### src/rtl/pwm_capture.sv
// Measures high time and rise-to-rise period of an asynchronous PWM input in
// prescaled ticks; one valid strobe per complete period, lost flags timeout.
module pwm_capture #(
  parameter int CTR_LEN = 16,
  parameter int DIV     = 1
) (
  input  logic               clk,
  input  logic               rst,
  input  logic               sig_in,
  output logic [CTR_LEN-1:0] high_cnt,
  output logic [CTR_LEN-1:0] period_cnt,
  output logic               valid,
  output logic               lost
);

  localparam int                 PRE_W    = (DIV > 1) ? $clog2(DIV) : 1;
  localparam logic [PRE_W-1:0]   PRE_LAST = PRE_W'(DIV - 1);
  localparam logic [CTR_LEN-1:0] CTR_MAX  = '1;

  typedef enum logic [1:0] {
    S_IDLE = 2'd0,
    S_HIGH = 2'd1,
    S_LOW  = 2'd2
  } state_t;

  logic               r_sync1;
  logic               r_sig_s;
  logic               r_sig_d;
  logic [PRE_W-1:0]   r_pre;
  logic [CTR_LEN-1:0] r_elapsed;
  logic [CTR_LEN-1:0] r_high_pend;
  state_t             r_state;

  logic               w_rise;
  logic               w_fall;
  logic               w_tick;
  logic               w_timeout;
  logic [PRE_W-1:0]   w_pre_base;
  logic [CTR_LEN-1:0] w_elapsed_base;

  assign w_rise = r_sig_s & ~r_sig_d;
  assign w_fall = ~r_sig_s & r_sig_d;

  // The rise cycle itself counts as the first cycle of the new interval, so
  // the value read at the next edge is floor(cycles/DIV) for the full interval.
  always_comb begin
    w_pre_base     = r_pre;
    w_elapsed_base = r_elapsed;
    if (w_rise) begin
      w_pre_base     = '0;
      w_elapsed_base = '0;
    end else begin
      w_pre_base     = r_pre;
      w_elapsed_base = r_elapsed;
    end
    w_tick    = (w_pre_base == PRE_LAST);
    w_timeout = (r_elapsed == CTR_MAX);
  end

  always_ff @(posedge clk) begin
    if (rst) begin
      r_sync1 <= 1'b0;
      r_sig_s <= 1'b0;
      r_sig_d <= 1'b0;
    end else begin
      r_sync1 <= sig_in;
      r_sig_s <= r_sync1;
      r_sig_d <= r_sig_s;
    end
  end

  // Elapsed saturates so an idle input can never wrap back into a valid range.
  always_ff @(posedge clk) begin
    if (rst) begin
      r_pre     <= '0;
      r_elapsed <= '0;
    end else begin
      if (w_tick) begin
        r_pre <= '0;
      end else begin
        r_pre <= w_pre_base + PRE_W'(1);
      end
      if (w_tick && (w_elapsed_base != CTR_MAX)) begin
        r_elapsed <= w_elapsed_base + CTR_LEN'(1);
      end else begin
        r_elapsed <= w_elapsed_base;
      end
    end
  end

  // Timeout takes priority over a coincident edge, capping the period at 2^N-2.
  always_ff @(posedge clk) begin
    if (rst) begin
      r_state     <= S_IDLE;
      r_high_pend <= '0;
      high_cnt    <= '0;
      period_cnt  <= '0;
      valid       <= 1'b0;
      lost        <= 1'b1;
    end else begin
      valid <= 1'b0;
      case (r_state)
        S_IDLE: begin
          if (w_rise) begin
            r_state <= S_HIGH;
          end else begin
            r_state <= S_IDLE;
          end
        end
        S_HIGH: begin
          if (w_timeout) begin
            r_state <= S_IDLE;
            lost    <= 1'b1;
          end else if (w_fall) begin
            r_high_pend <= r_elapsed;
            r_state     <= S_LOW;
          end else begin
            r_state <= S_HIGH;
          end
        end
        S_LOW: begin
          if (w_timeout) begin
            r_state <= S_IDLE;
            lost    <= 1'b1;
          end else if (w_rise) begin
            high_cnt   <= r_high_pend;
            period_cnt <= r_elapsed;
            valid      <= 1'b1;
            lost       <= 1'b0;
            r_state    <= S_HIGH;
          end else begin
            r_state <= S_LOW;
          end
        end
        default: begin
          r_state <= S_IDLE;
        end
      endcase
    end
  end

endmodule

### config.mk
export PLATFORM = ihp-sg13g2
export DESIGN_NAME = pwm_capture
export DESIGN_NICKNAME = d
export VERILOG_FILES = /design/src/rtl/pwm_capture.sv
export SDC_FILE = /design/constraint.sdc
export NUM_CORES = 1
export LEC_CHECK = 0
export BUFFER_PORTS_ARGS = -buffer_cell sg13g2_buf_2
export CORE_MARGIN = 20
export CORE_UTILIZATION = 51
export DETAILED_ROUTE_END_ITERATION = 10
export GPL_ROUTABILITY_DRIVEN = 0
export PLACE_DENSITY = 0.8
export SETUP_SLACK_MARGIN = 0.05
export SYNTH_ARGS = -nofsm -noshare
export SYNTH_HDL_FRONTEND = slang
export SYNTH_SLANG_ARGS = --single-unit
### constraint.sdc
create_clock -name clk -period 2.7 [get_ports clk]
set_input_delay 0.27 -clock clk [delete_from_list [all_inputs] [get_ports clk]]
set_output_delay 0.27 -clock clk [all_outputs]
set_load 0.05 [all_outputs]
==> qor.txt, run 1 <==
Unrepaired setup endpoints after global routing: no
Top cell type by total area after synthesis: dfrbpq_1
Post-layout util: 0.637
Wire length on Metal3: 4120 µm
Commonest cells in the netlist: dfrbpq_1 (72), nor2b_1 (66), mux2_1 (48)
Inserted Clock Buffers: 17
Slew Limit Fails: 0
Gr usage total: 0.0588
Post-layout net count: 450
Beginning of the critical path: r_elapsed[13]$_SDFF_PP0_
DR pass1 iterations: 4
I/O Pins: 37
Worst min path class: input pin to flip-flop
R2r setup slk: 900 ps
Count of state elements after synthesis: 72
Share of post-route cells with drive strength above 1: 0.137
Die H: 152 µm
Full die area: 0.0231 mm²
Final setup vio count: 0
Post-Syn Instances: 316
XOR/XNOR Fraction of Synth Area: 0
Final routed DRC violation total: 0
Synth top area share: 0.551
Dpl hpwl: 7400 µm
CP Data Required Time: 2910 ps
Syn Area/Cell: 20.3 µm²
Compound-Gate Fraction of Synth Area: 0.0388
LEAKAGE: 0.306 µW
Core ar.: 0.0118 mm²
CTS max path bufs: 2
FF-to-FF Start: r_elapsed[13]$_SDFF_PP0_
Hold Fails Final Rpt: 0
Hold buffers post-CTS: 0
Routed Metal2 length: 5260 µm
CTS clk-pin slew, worst paths: 30 ps
Worst Path Arrival: 2010 ps
Worst setup EP type: flip-flop
CP Capture Point: r_high_pend[4]$_SDFFE_PP0P_
Placement Rows: 28
Metal4 Wirelength: 270 µm
Initial Util: 0.541
Sequential area share after synthesis: 0.551
Cell area after synthesis: 0.00641 mm²
Synthesis-to-layout area growth: 17.6%
Gates resized, CTS repair: 0
Crit-path leading delay family: simple AND/OR/NAND/NOR gates
Critical path fanouts, max: 7
Slowest CP cell: nand4_1
PD cells: 297 mW/mm²
CP Class: flip-flop to flip-flop
Max-slew headroom: 0.835
Largest family of logic cells by synthesized area: simple AND/OR/NAND/NOR gates
Post-synth cell types: 31
VDD IR max: 3360 µV
Routed vias/inst: 5.39
Vias in the first global route: 2517
Total clock sinks: 72
Status: finished, violations left
Gr ovfl total: 0
Skew-Pair Late Insertion Delay: 330 ps
H-tree depth: 4
Critical path depth: 6
Routed WL: 9640 µm
Largest net degree at the start of global routing: 17
Max-cap viol count: 0
Critical path, cell by cell: nand4_1, or4_2, and4_1, buf_1, buf_1, mux2_2
CTS tree: done
DRT iter0 DRCs: 125
Worst-case reg-to-reg path depth: 6
Simple-Gate Fraction of Synth Area: 0.198
Post-synthesis mux area share: 0.155
Fin crit period: 1800 ps
Wirelength per Cell: 21.3 µm
CP startpoint kind: flip-flop
Area contributors post-synth: dfrbpq_1 (55%), mux2_1 (14%), nor2b_1 (9.3%)
Via Count: 2441
Root Buffer: buf_4
Die X-Extent: 152 µm
Ys flop type: dfrbpq_1
RR Endpoint: r_high_pend[4]$_SDFFE_PP0P_
Setup Fix Bufs, Post-CTS: 0
ANT cells: 0
N_taps: 0
Final period utilization: 0.667
First-pass GRT wire length: 15600 µm
IO Port Bufs: 36
TNS Setup: 0 ps
Most frequent cell after synthesis: dfrbpq_1
Final Skew: 4.22 ps
Most frequent CP cell: buf_1
Initial antenna violation count: 0
Failing checks: max-fanout violations
Hold Path Stages: 2
Yosys warning count: 1
Max-fanout violation count: 1
Largest stage delay on the critical path: 360 ps
Fmax: 555 MHz
CP bufs+invs: 2
Post-DRT Antenna Nets: 0
Worst slew pin tran: 414 ps
layer usage:
layer,share of wire,GRT usage,vias to the layer above
Metal2,0.55,0.146,1060
Metal5,0,0,-
Metal4,0.028,0.000983,0
Metal1,-,-,1331
Metal3,0.43,0.0941,50
worst register-to-register path, stage by stage, from the launching register on:
cell	delay, ps
dfrbpq_1	220
nand4_1	360
or4_2	360
and4_1	200
buf_1	180
buf_1	190
mux2_2	180
registers in the layout, summed over array words and instances (netlist names):
| register | cells |
|---|---|
| lost | 1 |
| r_sig_d | 1 |
| r_elapsed | 16 |
| r_sig_s | 1 |
| r_pre | 1 |
| r_state | 2 |
| period_cnt | 16 |
| r_high_pend | 16 |
| r_sync1 | 1 |
| valid | 1 |
| high_cnt | 16 |
stage by stage:
stage	hold slack [ps]	instance area, µm²	std cells	setup WS, ps	total power (µW)
2_1_floorplan	246	6920	387	1460	1500
3_3_place_gp	250	7100	428	1020	1510
3_5_place_dp	252	7100	428	944	1510
4_1_cts	76.3	7540	453	900	2250
5_1_grt	58.4	7540	453	792	2300
6_report	88.5	7540	453	900	2240
layout make-up:
cell class                 count  area, µm²
fill                         604       4300
clock inverter                 8       43.5
multi-input combinational    216       2510
clock buffer                  17        392
inverter                       8       43.5
sequential                    72       3530
tie                           73        530
timing repair buffer          59        494
kinds of logic (layout without fill, tap and decap cells):
| family | Yosys count | after routing |
|---|---|---|
| DFF | 72 | 72 |
| buffers and inverters | 26 | 92 |
| muxes | 54 | 54 |
| AOI/OAI and AO/OA | 25 | 25 |
| other | 2 | 73 |
| and+or+nand+nor | 137 | 137 |
how the worst min path moves through the flow:
stage | startpoint | endpoint | slack [ps]
global route | sig_in | r_sync1$_SDFF_PP0_ | 60
CTS | sig_in | r_sync1$_SDFF_PP0_ | 80
detailed placement | r_sync1$_SDFF_PP0_ | r_sig_s$_SDFF_PP0_ | 250
global placement | r_sync1$_SDFF_PP0_ | r_sig_s$_SDFF_PP0_ | 250
finish | sig_in | r_sync1$_SDFF_PP0_ | 90
floorplan | r_sync1$_SDFF_PP0_ | r_sig_s$_SDFF_PP0_ | 250
placed cells by master, fill, tap and decap left out, types with 2 or more instances in the layout:
cell type and n:
mux2_1 48, a22oi_1 3, dfrbpq_1 72, buf_8 16
nand2b_1 5, nor2_1 21, nor2b_1 66, buf_2 36
buf_1 23, nand2_1 6, a21oi_1 10, and3_1 3
nand4_1 6, nand3_1 4, tiehi 72, nor4_1 5
inv_1 16, and2_1 5, nor3_1 8, o21ai_1 8
mux2_2 6, or3_1 2, a21o_1 3
power by group:
part / internal (µW) / switching (µW)
clock: 455 / 285
sequential: 1450 / 4.40
combinational: 12.2 / 34.1
total: 1910 / 323
(Power assumes the default switching activity.)
==> run 2: changes to the inputs <==
Clock period 2.7 ns to 1.7 ns, I/O delays scaled along.
==> run 2 against run 1 <==
Net effect: sequential cell count stayed put; maximum frequency is 20% higher; highest routed layer unchanged; clock power is 58% higher; the run still ends with max-fanout violations unresolved; largest cell class unchanged; register-to-register slack worse by 710 ps; first-iteration DRC count is 42% higher; cell count is 0.66% higher; critical path type unchanged; clock skew is 1.3 ps lower; sequential share of layout area is 0.24 points lower.
==> qor.txt, run 2 (synthesized netlist as in run 1, its figures left out) <==
Critical path fanouts, max: 8 (was 7)
Final period utilization: 0.886 (was 0.667)
IO Port Bufs: 36 (unchanged)
ANT cells: 0 (unchanged)
Worst slew pin tran: 324 ps (was 414 ps)
Vias in the first global route: 2541 (was 2517)
Pre-CTS setup slack: 217 ps (was 944 ps)
Wirelength per Cell: 21.4 µm (was 21.3 µm)
Seq pwr share: 0.650 (was 0.649)
Die H: 152 µm (unchanged)
CP Capture Point: high_cnt[6]$_SDFFE_PP0P_ (was r_high_pend[4]$_SDFFE_PP0P_)
Inserted Clock Buffers: 17 (unchanged)
Clock power frac: 0.329 (was 0.331)
DRT iter0 DRCs: 178 (was 125)
TNS Setup: 0 ps (unchanged)
Hold Fails Final Rpt: 0 (unchanged)
Power Total: 3550 µW (was 2240 µW)
Setup Fix Bufs, Post-CTS: 0 (unchanged)
VDD IR max: 6280 µV (was 3360 µV)
RR Endpoint: high_cnt[6]$_SDFFE_PP0P_ (was r_high_pend[4]$_SDFFE_PP0P_)
Switching part of the total: 0.142 (was 0.144)
Worst min path class: input pin to flip-flop (unchanged)
CTS tree: done (unchanged)
First-pass GRT wire length: 15900 µm (was 15600 µm)
Max-fanout violation count: 1 (unchanged)
Gates resized, CTS repair: 0 (unchanged)
R2r setup slk: 190 ps (was 900 ps)
Cell Area, Placed: 0.00712 mm² (was 0.00710 mm²)
Failing checks: max-fanout violations (unchanged)
LEAKAGE: 0.304 µW (was 0.306 µW)
Post-layout net count: 453 (was 450)
Routed vias/inst: 5.37 (was 5.39)
Share of post-route cells with drive strength above 1: 0.138 (was 0.137)
Slew Limit Fails: 0 (unchanged)
I/O Pins: 37 (unchanged)
FF-to-FF Start: r_elapsed[3]$_SDFF_PP0_ (was r_elapsed[13]$_SDFF_PP0_)
Internal cell power: 3040 µW (was 1910 µW)
Full die area: 0.0231 mm² (unchanged)
Hold slack: 121 ps (was 88.5 ps)
Initial antenna violation count: 0 (unchanged)
Core ar.: 0.0118 mm² (unchanged)
DR pass1 iterations: 4 (unchanged)
Fin crit period: 1510 ps (was 1800 ps)
Commonest cells after routing, fill and taps aside: dfrbpq_1 (72), tiehi (72), nor2b_1 (66), mux2_1 (48), buf_2 (36) (unchanged)
Max-slew headroom: 0.871 (was 0.835)
Max-cap viol count: 0 (unchanged)
Combinational power share: 0.021 (about the same)
Unrepaired setup endpoints after global routing: no (unchanged)
H-tree depth: 4 (unchanged)
Routed WL: 9740 µm (was 9640 µm)
Root Buffer: buf_4 (unchanged)
Total clock sinks: 72 (unchanged)
Synthesis-to-layout area growth: 18.2% (was 17.6%)
Via Count: 2450 (was 2441)
CP startpoint kind: flip-flop (unchanged)
Design area: 0.00757 mm² (was 0.00754 mm²)
N_taps: 0 (unchanged)
CP Data Required Time: 1910 ps (was 2910 ps)
Die X-Extent: 152 µm (unchanged)
Beginning of the critical path: r_elapsed[3]$_SDFF_PP0_ (was r_elapsed[13]$_SDFF_PP0_)
CTS clk-pin slew, worst paths: 30 ps (about the same)
Post-DRT Antenna Nets: 0 (unchanged)
Fmax: 664 MHz (was 555 MHz)
Switch Pwr: 505 µW (was 323 µW)
Fin worst setup slack: 194 ps (was 900 ps)
PD cells: 468 mW/mm² (was 297 mW/mm²)
Worst setup EP type: flip-flop (unchanged)
Status: finished, violations left (unchanged)
Final setup vio count: 0 (unchanged)
Skew-Pair Late Insertion Delay: 330 ps (about the same)
CP Class: flip-flop to flip-flop (unchanged)
Initial Util: 0.541 (unchanged)
Dpl hpwl: 7400 µm (about the same)
Gr ovfl total: 0 (unchanged)
Placement Rows: 28 (unchanged)
Worst Path Arrival: 1720 ps (was 2010 ps)
Largest net degree at the start of global routing: 17 (unchanged)
CTS max path bufs: 2 (unchanged)
Final Skew: 2.93 ps (was 4.22 ps)
Worst-case reg-to-reg path depth: 5 (was 6)
Gr usage total: 0.0609 (was 0.0588)
Final routed DRC violation total: 0 (unchanged)
==> run 2: cell type report <==
type                    count  area (µm²)
fillers                   606        4260
inverters                   8        43.5
repair buffers             62         532
clock inverters             8        43.5
tie cells                  73         530
multi-input cells         216        2510
clock buffers              17         392
flip-flops and latches     72        3530
==> run 2: worst min-delay path by stage <==
stage | start | to | slack (ps) | cells past startpoint
2_1_floorplan | r_sync1$_SDFF_PP0_ | r_sig_s$_SDFF_PP0_ | 250 | 1
3_3_place_gp | r_sync1$_SDFF_PP0_ | r_sig_s$_SDFF_PP0_ | 250 | 1
3_5_place_dp | r_sync1$_SDFF_PP0_ | r_sig_s$_SDFF_PP0_ | 250 | 1
4_1_cts | rst | high_cnt[7]$_SDFFE_PP0P_ | 110 | 3
5_1_grt | rst | period_cnt[12]$_SDFFE_PP0P_ | 110 | 3
6_report | rst | high_cnt[7]$_SDFFE_PP0P_ | 120 | 3
==> run 2: power groups by stage <==
stage                     Clock, µW  Sequential [µW]  Combinational, µW
final                          1170             2310               74.5
after global routing           1260             2300               85.1
after CTS                      1190             2300               72.1
after detailed placement          0             2330               70.3
after global placement            0             2330               69.0
after floorplan                   0             2330               56.2
==> run 2: metal layers <==
layer   global-route usage  up-vias  wire, µm
Metal3              0.0909       60      3960
Metal1                   -     1337         -
Metal2               0.160     1053      5440
Metal5                   0        -         0
Metal4            0.000983        0       340
==> run 2: worst max-delay path: stages (launching register included) <==
cell and delay, ps:
dfrbpq_1 240, nand4_1 260, or4_2 330, and3_1 190, buf_1 200, mux2_1 170
==> run 2: repair_timing <==
action | CTS | global route
hold buffers | 1 | 0
endpoints found under the setup margin | 0 | 0
endpoints found under the hold margin | 1 | 0
==> run 2: metrics by stage <==
stage	cells	util
3_3_place_gp	430	0.602
5_1_grt	456	0.640
3_5_place_dp	430	0.602
2_1_floorplan	387	-
6_report	456	0.640
4_1_cts	456	0.640
==> run 3: changes to the inputs <==
Settings changed: BUFFER_PORTS_ARGS -buffer_cell sg13g2_buf_2 to default, DONT_BUFFER_PORTS from default to 1, PLACE_DENSITY 0.8 to 0.76.
Clock period 1.7 ns to 1.41 ns, I/O delays scaled along.
==> run 3 against run 2 <==
Net effect: the run still ends with max-fanout violations unresolved; clock skew is 2.8 ps higher; cell count is 4.4% lower; combinational power is 49% higher; via count is 0.61% higher; sequential share of layout area is 0.56 points higher; first-iteration DRC count is 20% lower; clock power is 22% higher; die area stayed put; register-to-register slack worse by 90 ps; critical endpoint is now period_cnt[0]$_SDFFE_PP0P_.
==> qor.txt, run 3 (synthesized netlist as in run 1, its figures left out) <==
Status: finished, violations left (unchanged)
Failing checks: max-fanout violations (unchanged)
Pre-CTS setup slack: 30.2 ps (was 217 ps)
Post-layout net count: 433 (was 453)
Worst slew pin tran: 272 ps (was 324 ps)
Gr ovfl total: 0 (unchanged)
Largest net degree at the start of global routing: 28 (was 17)
Cell Area, Placed: 0.00677 mm² (was 0.00712 mm²)
Inserted Clock Buffers: 17 (unchanged)
Full die area: 0.0231 mm² (unchanged)
Worst setup EP type: flip-flop (unchanged)
Max-slew headroom: 0.891 (was 0.871)
I/O Pins: 37 (unchanged)
TNS Setup: 0 ps (unchanged)
ANT cells: 0 (unchanged)
IO Port Bufs: 0 (was 36)
Unrepaired setup endpoints after global routing: no (unchanged)
CP Class: flip-flop to flip-flop (unchanged)
CTS clk-pin slew, worst paths: 30 ps (about the same)
DR pass1 iterations: 4 (unchanged)
Slew Limit Fails: 0 (unchanged)
Power Total: 4320 µW (was 3550 µW)
Fin worst setup slack: 102 ps (was 194 ps)
CP startpoint kind: flip-flop (unchanged)
CTS tree: done (unchanged)
VDD IR max: 5700 µV (was 6280 µV)
Vias in the first global route: 2448 (was 2541)
Share of post-route cells with drive strength above 1: 0.0849 (was 0.138)
Final setup vio count: 0 (unchanged)
Core ar.: 0.0118 mm² (unchanged)
Skew-Pair Late Insertion Delay: 330 ps (about the same)
Placement Rows: 28 (unchanged)
Commonest cells after routing, fill and taps aside: dfrbpq_1 (72), tiehi (72), nor2b_1 (66), mux2_1 (48), buf_1 (22) (was dfrbpq_1 (72), tiehi (72), nor2b_1 (66), mux2_1 (48), buf_2 (36))
Gr usage total: 0.0656 (was 0.0609)
Root Buffer: buf_4 (unchanged)
Via Count: 2465 (was 2450)
Final routed DRC violation total: 0 (unchanged)
Die X-Extent: 152 µm (unchanged)
Post-DRT Antenna Nets: 0 (unchanged)
PD cells: 577 mW/mm² (was 468 mW/mm²)
Fmax: 765 MHz (was 664 MHz)
Max-fanout violation count: 2 (was 1)
Critical path fanouts, max: 6 (was 8)
Final period utilization: 0.928 (was 0.886)
Worst min path class: input pin to flip-flop (unchanged)
Fin crit period: 1310 ps (was 1510 ps)
Initial antenna violation count: 0 (unchanged)
H-tree depth: 4 (unchanged)
Total clock sinks: 72 (unchanged)
Wirelength per Cell: 25.7 µm (was 21.4 µm)
First-pass GRT wire length: 16800 µm (was 15900 µm)
Hold Fails Final Rpt: 0 (unchanged)
Max-cap viol count: 0 (unchanged)
Design area: 0.00748 mm² (was 0.00757 mm²)
Final Skew: 5.74 ps (was 2.93 ps)
CP Data Required Time: 1620 ps (was 1910 ps)
LEAKAGE: 0.311 µW (was 0.304 µW)
CTS max path bufs: 2 (unchanged)
Post-layout util: 0.632 (was 0.640)
Die H: 152 µm (unchanged)
Routed WL: 11200 µm (was 9740 µm)
DRT iter0 DRCs: 142 (was 178)
Worst Path Arrival: 1520 ps (was 1720 ps)
Dpl hpwl: 7390 µm (was 7400 µm)
N_taps: 0 (unchanged)
Synthesis-to-layout area growth: 16.8% (was 18.2%)
Routed vias/inst: 5.65 (was 5.37)
Initial Util: 0.541 (unchanged)
[run 3: final timing paths]
| kind | from | endpoint | slack [ps] | depth (start not counted) |
|---|---|---|---|---|
| worst max-delay path | r_elapsed[11]$_SDFF_PP0_ | period_cnt[0]$_SDFFE_PP0P_ | 100 | 5 |
| worst max register to register | r_elapsed[11]$_SDFF_PP0_ | period_cnt[0]$_SDFFE_PP0P_ | 100 | 5 |
| worst min register to register | r_sync1$_SDFF_PP0_ | r_sig_s$_SDFF_PP0_ | 260 | 1 |
| worst min-delay path | rst | r_sync1$_SDFF_PP0_ | 230 | 2 |
[run 3: area by class of cell]
type                       instances  area [µm²]
clock buffer                      17         392
clock inverter                     8        43.5
fill                             592        4350
inverter                           8        43.5
multi-input combinational        216        2520
sequential                        72        3530
tie                               73         530
timing repair buffer              42         428
[run 3: what timing repair did]
action                                  CTS  global route
endpoints found under the setup margin   29            48
setup buffers                             2             0
hold endpoints to repair                 27            16
resized for setup                         5             5
hold buffers                              9             3
pin swaps                                 1             4
[run 3: through the flow]
stage               std cells  hold WS [ps]
floorplan                 387           231
global route              436           211
detailed placement        391           232
CTS                       427         0.953
finish                    436           227
global placement          391           233
[run 3: where the power goes]
part	switching (µW)	internal, µW
Clock	560	871
Combinational	74.2	36.9
Sequential	7.71	2770
Total	642	3680
[run 3: critical path, stage by stage, from the launching register on]
cell,delay [ps]
dfrbpq_1,200
nand4_1,200
or4_2,330
and3_2,150
buf_2,140
mux2_1,160
[run 3: metal layers]
| layer | vias up | routed length (µm) | GRT usage |
|---|---|---|---|
| Metal2 | 1108 | 6220 | 0.177 |
| Metal5 | - | 0 | 0 |
| Metal3 | 56 | 4610 | 0.0930 |
| Metal1 | 1301 | - | - |
| Metal4 | 0 | 359 | 0.00256 |
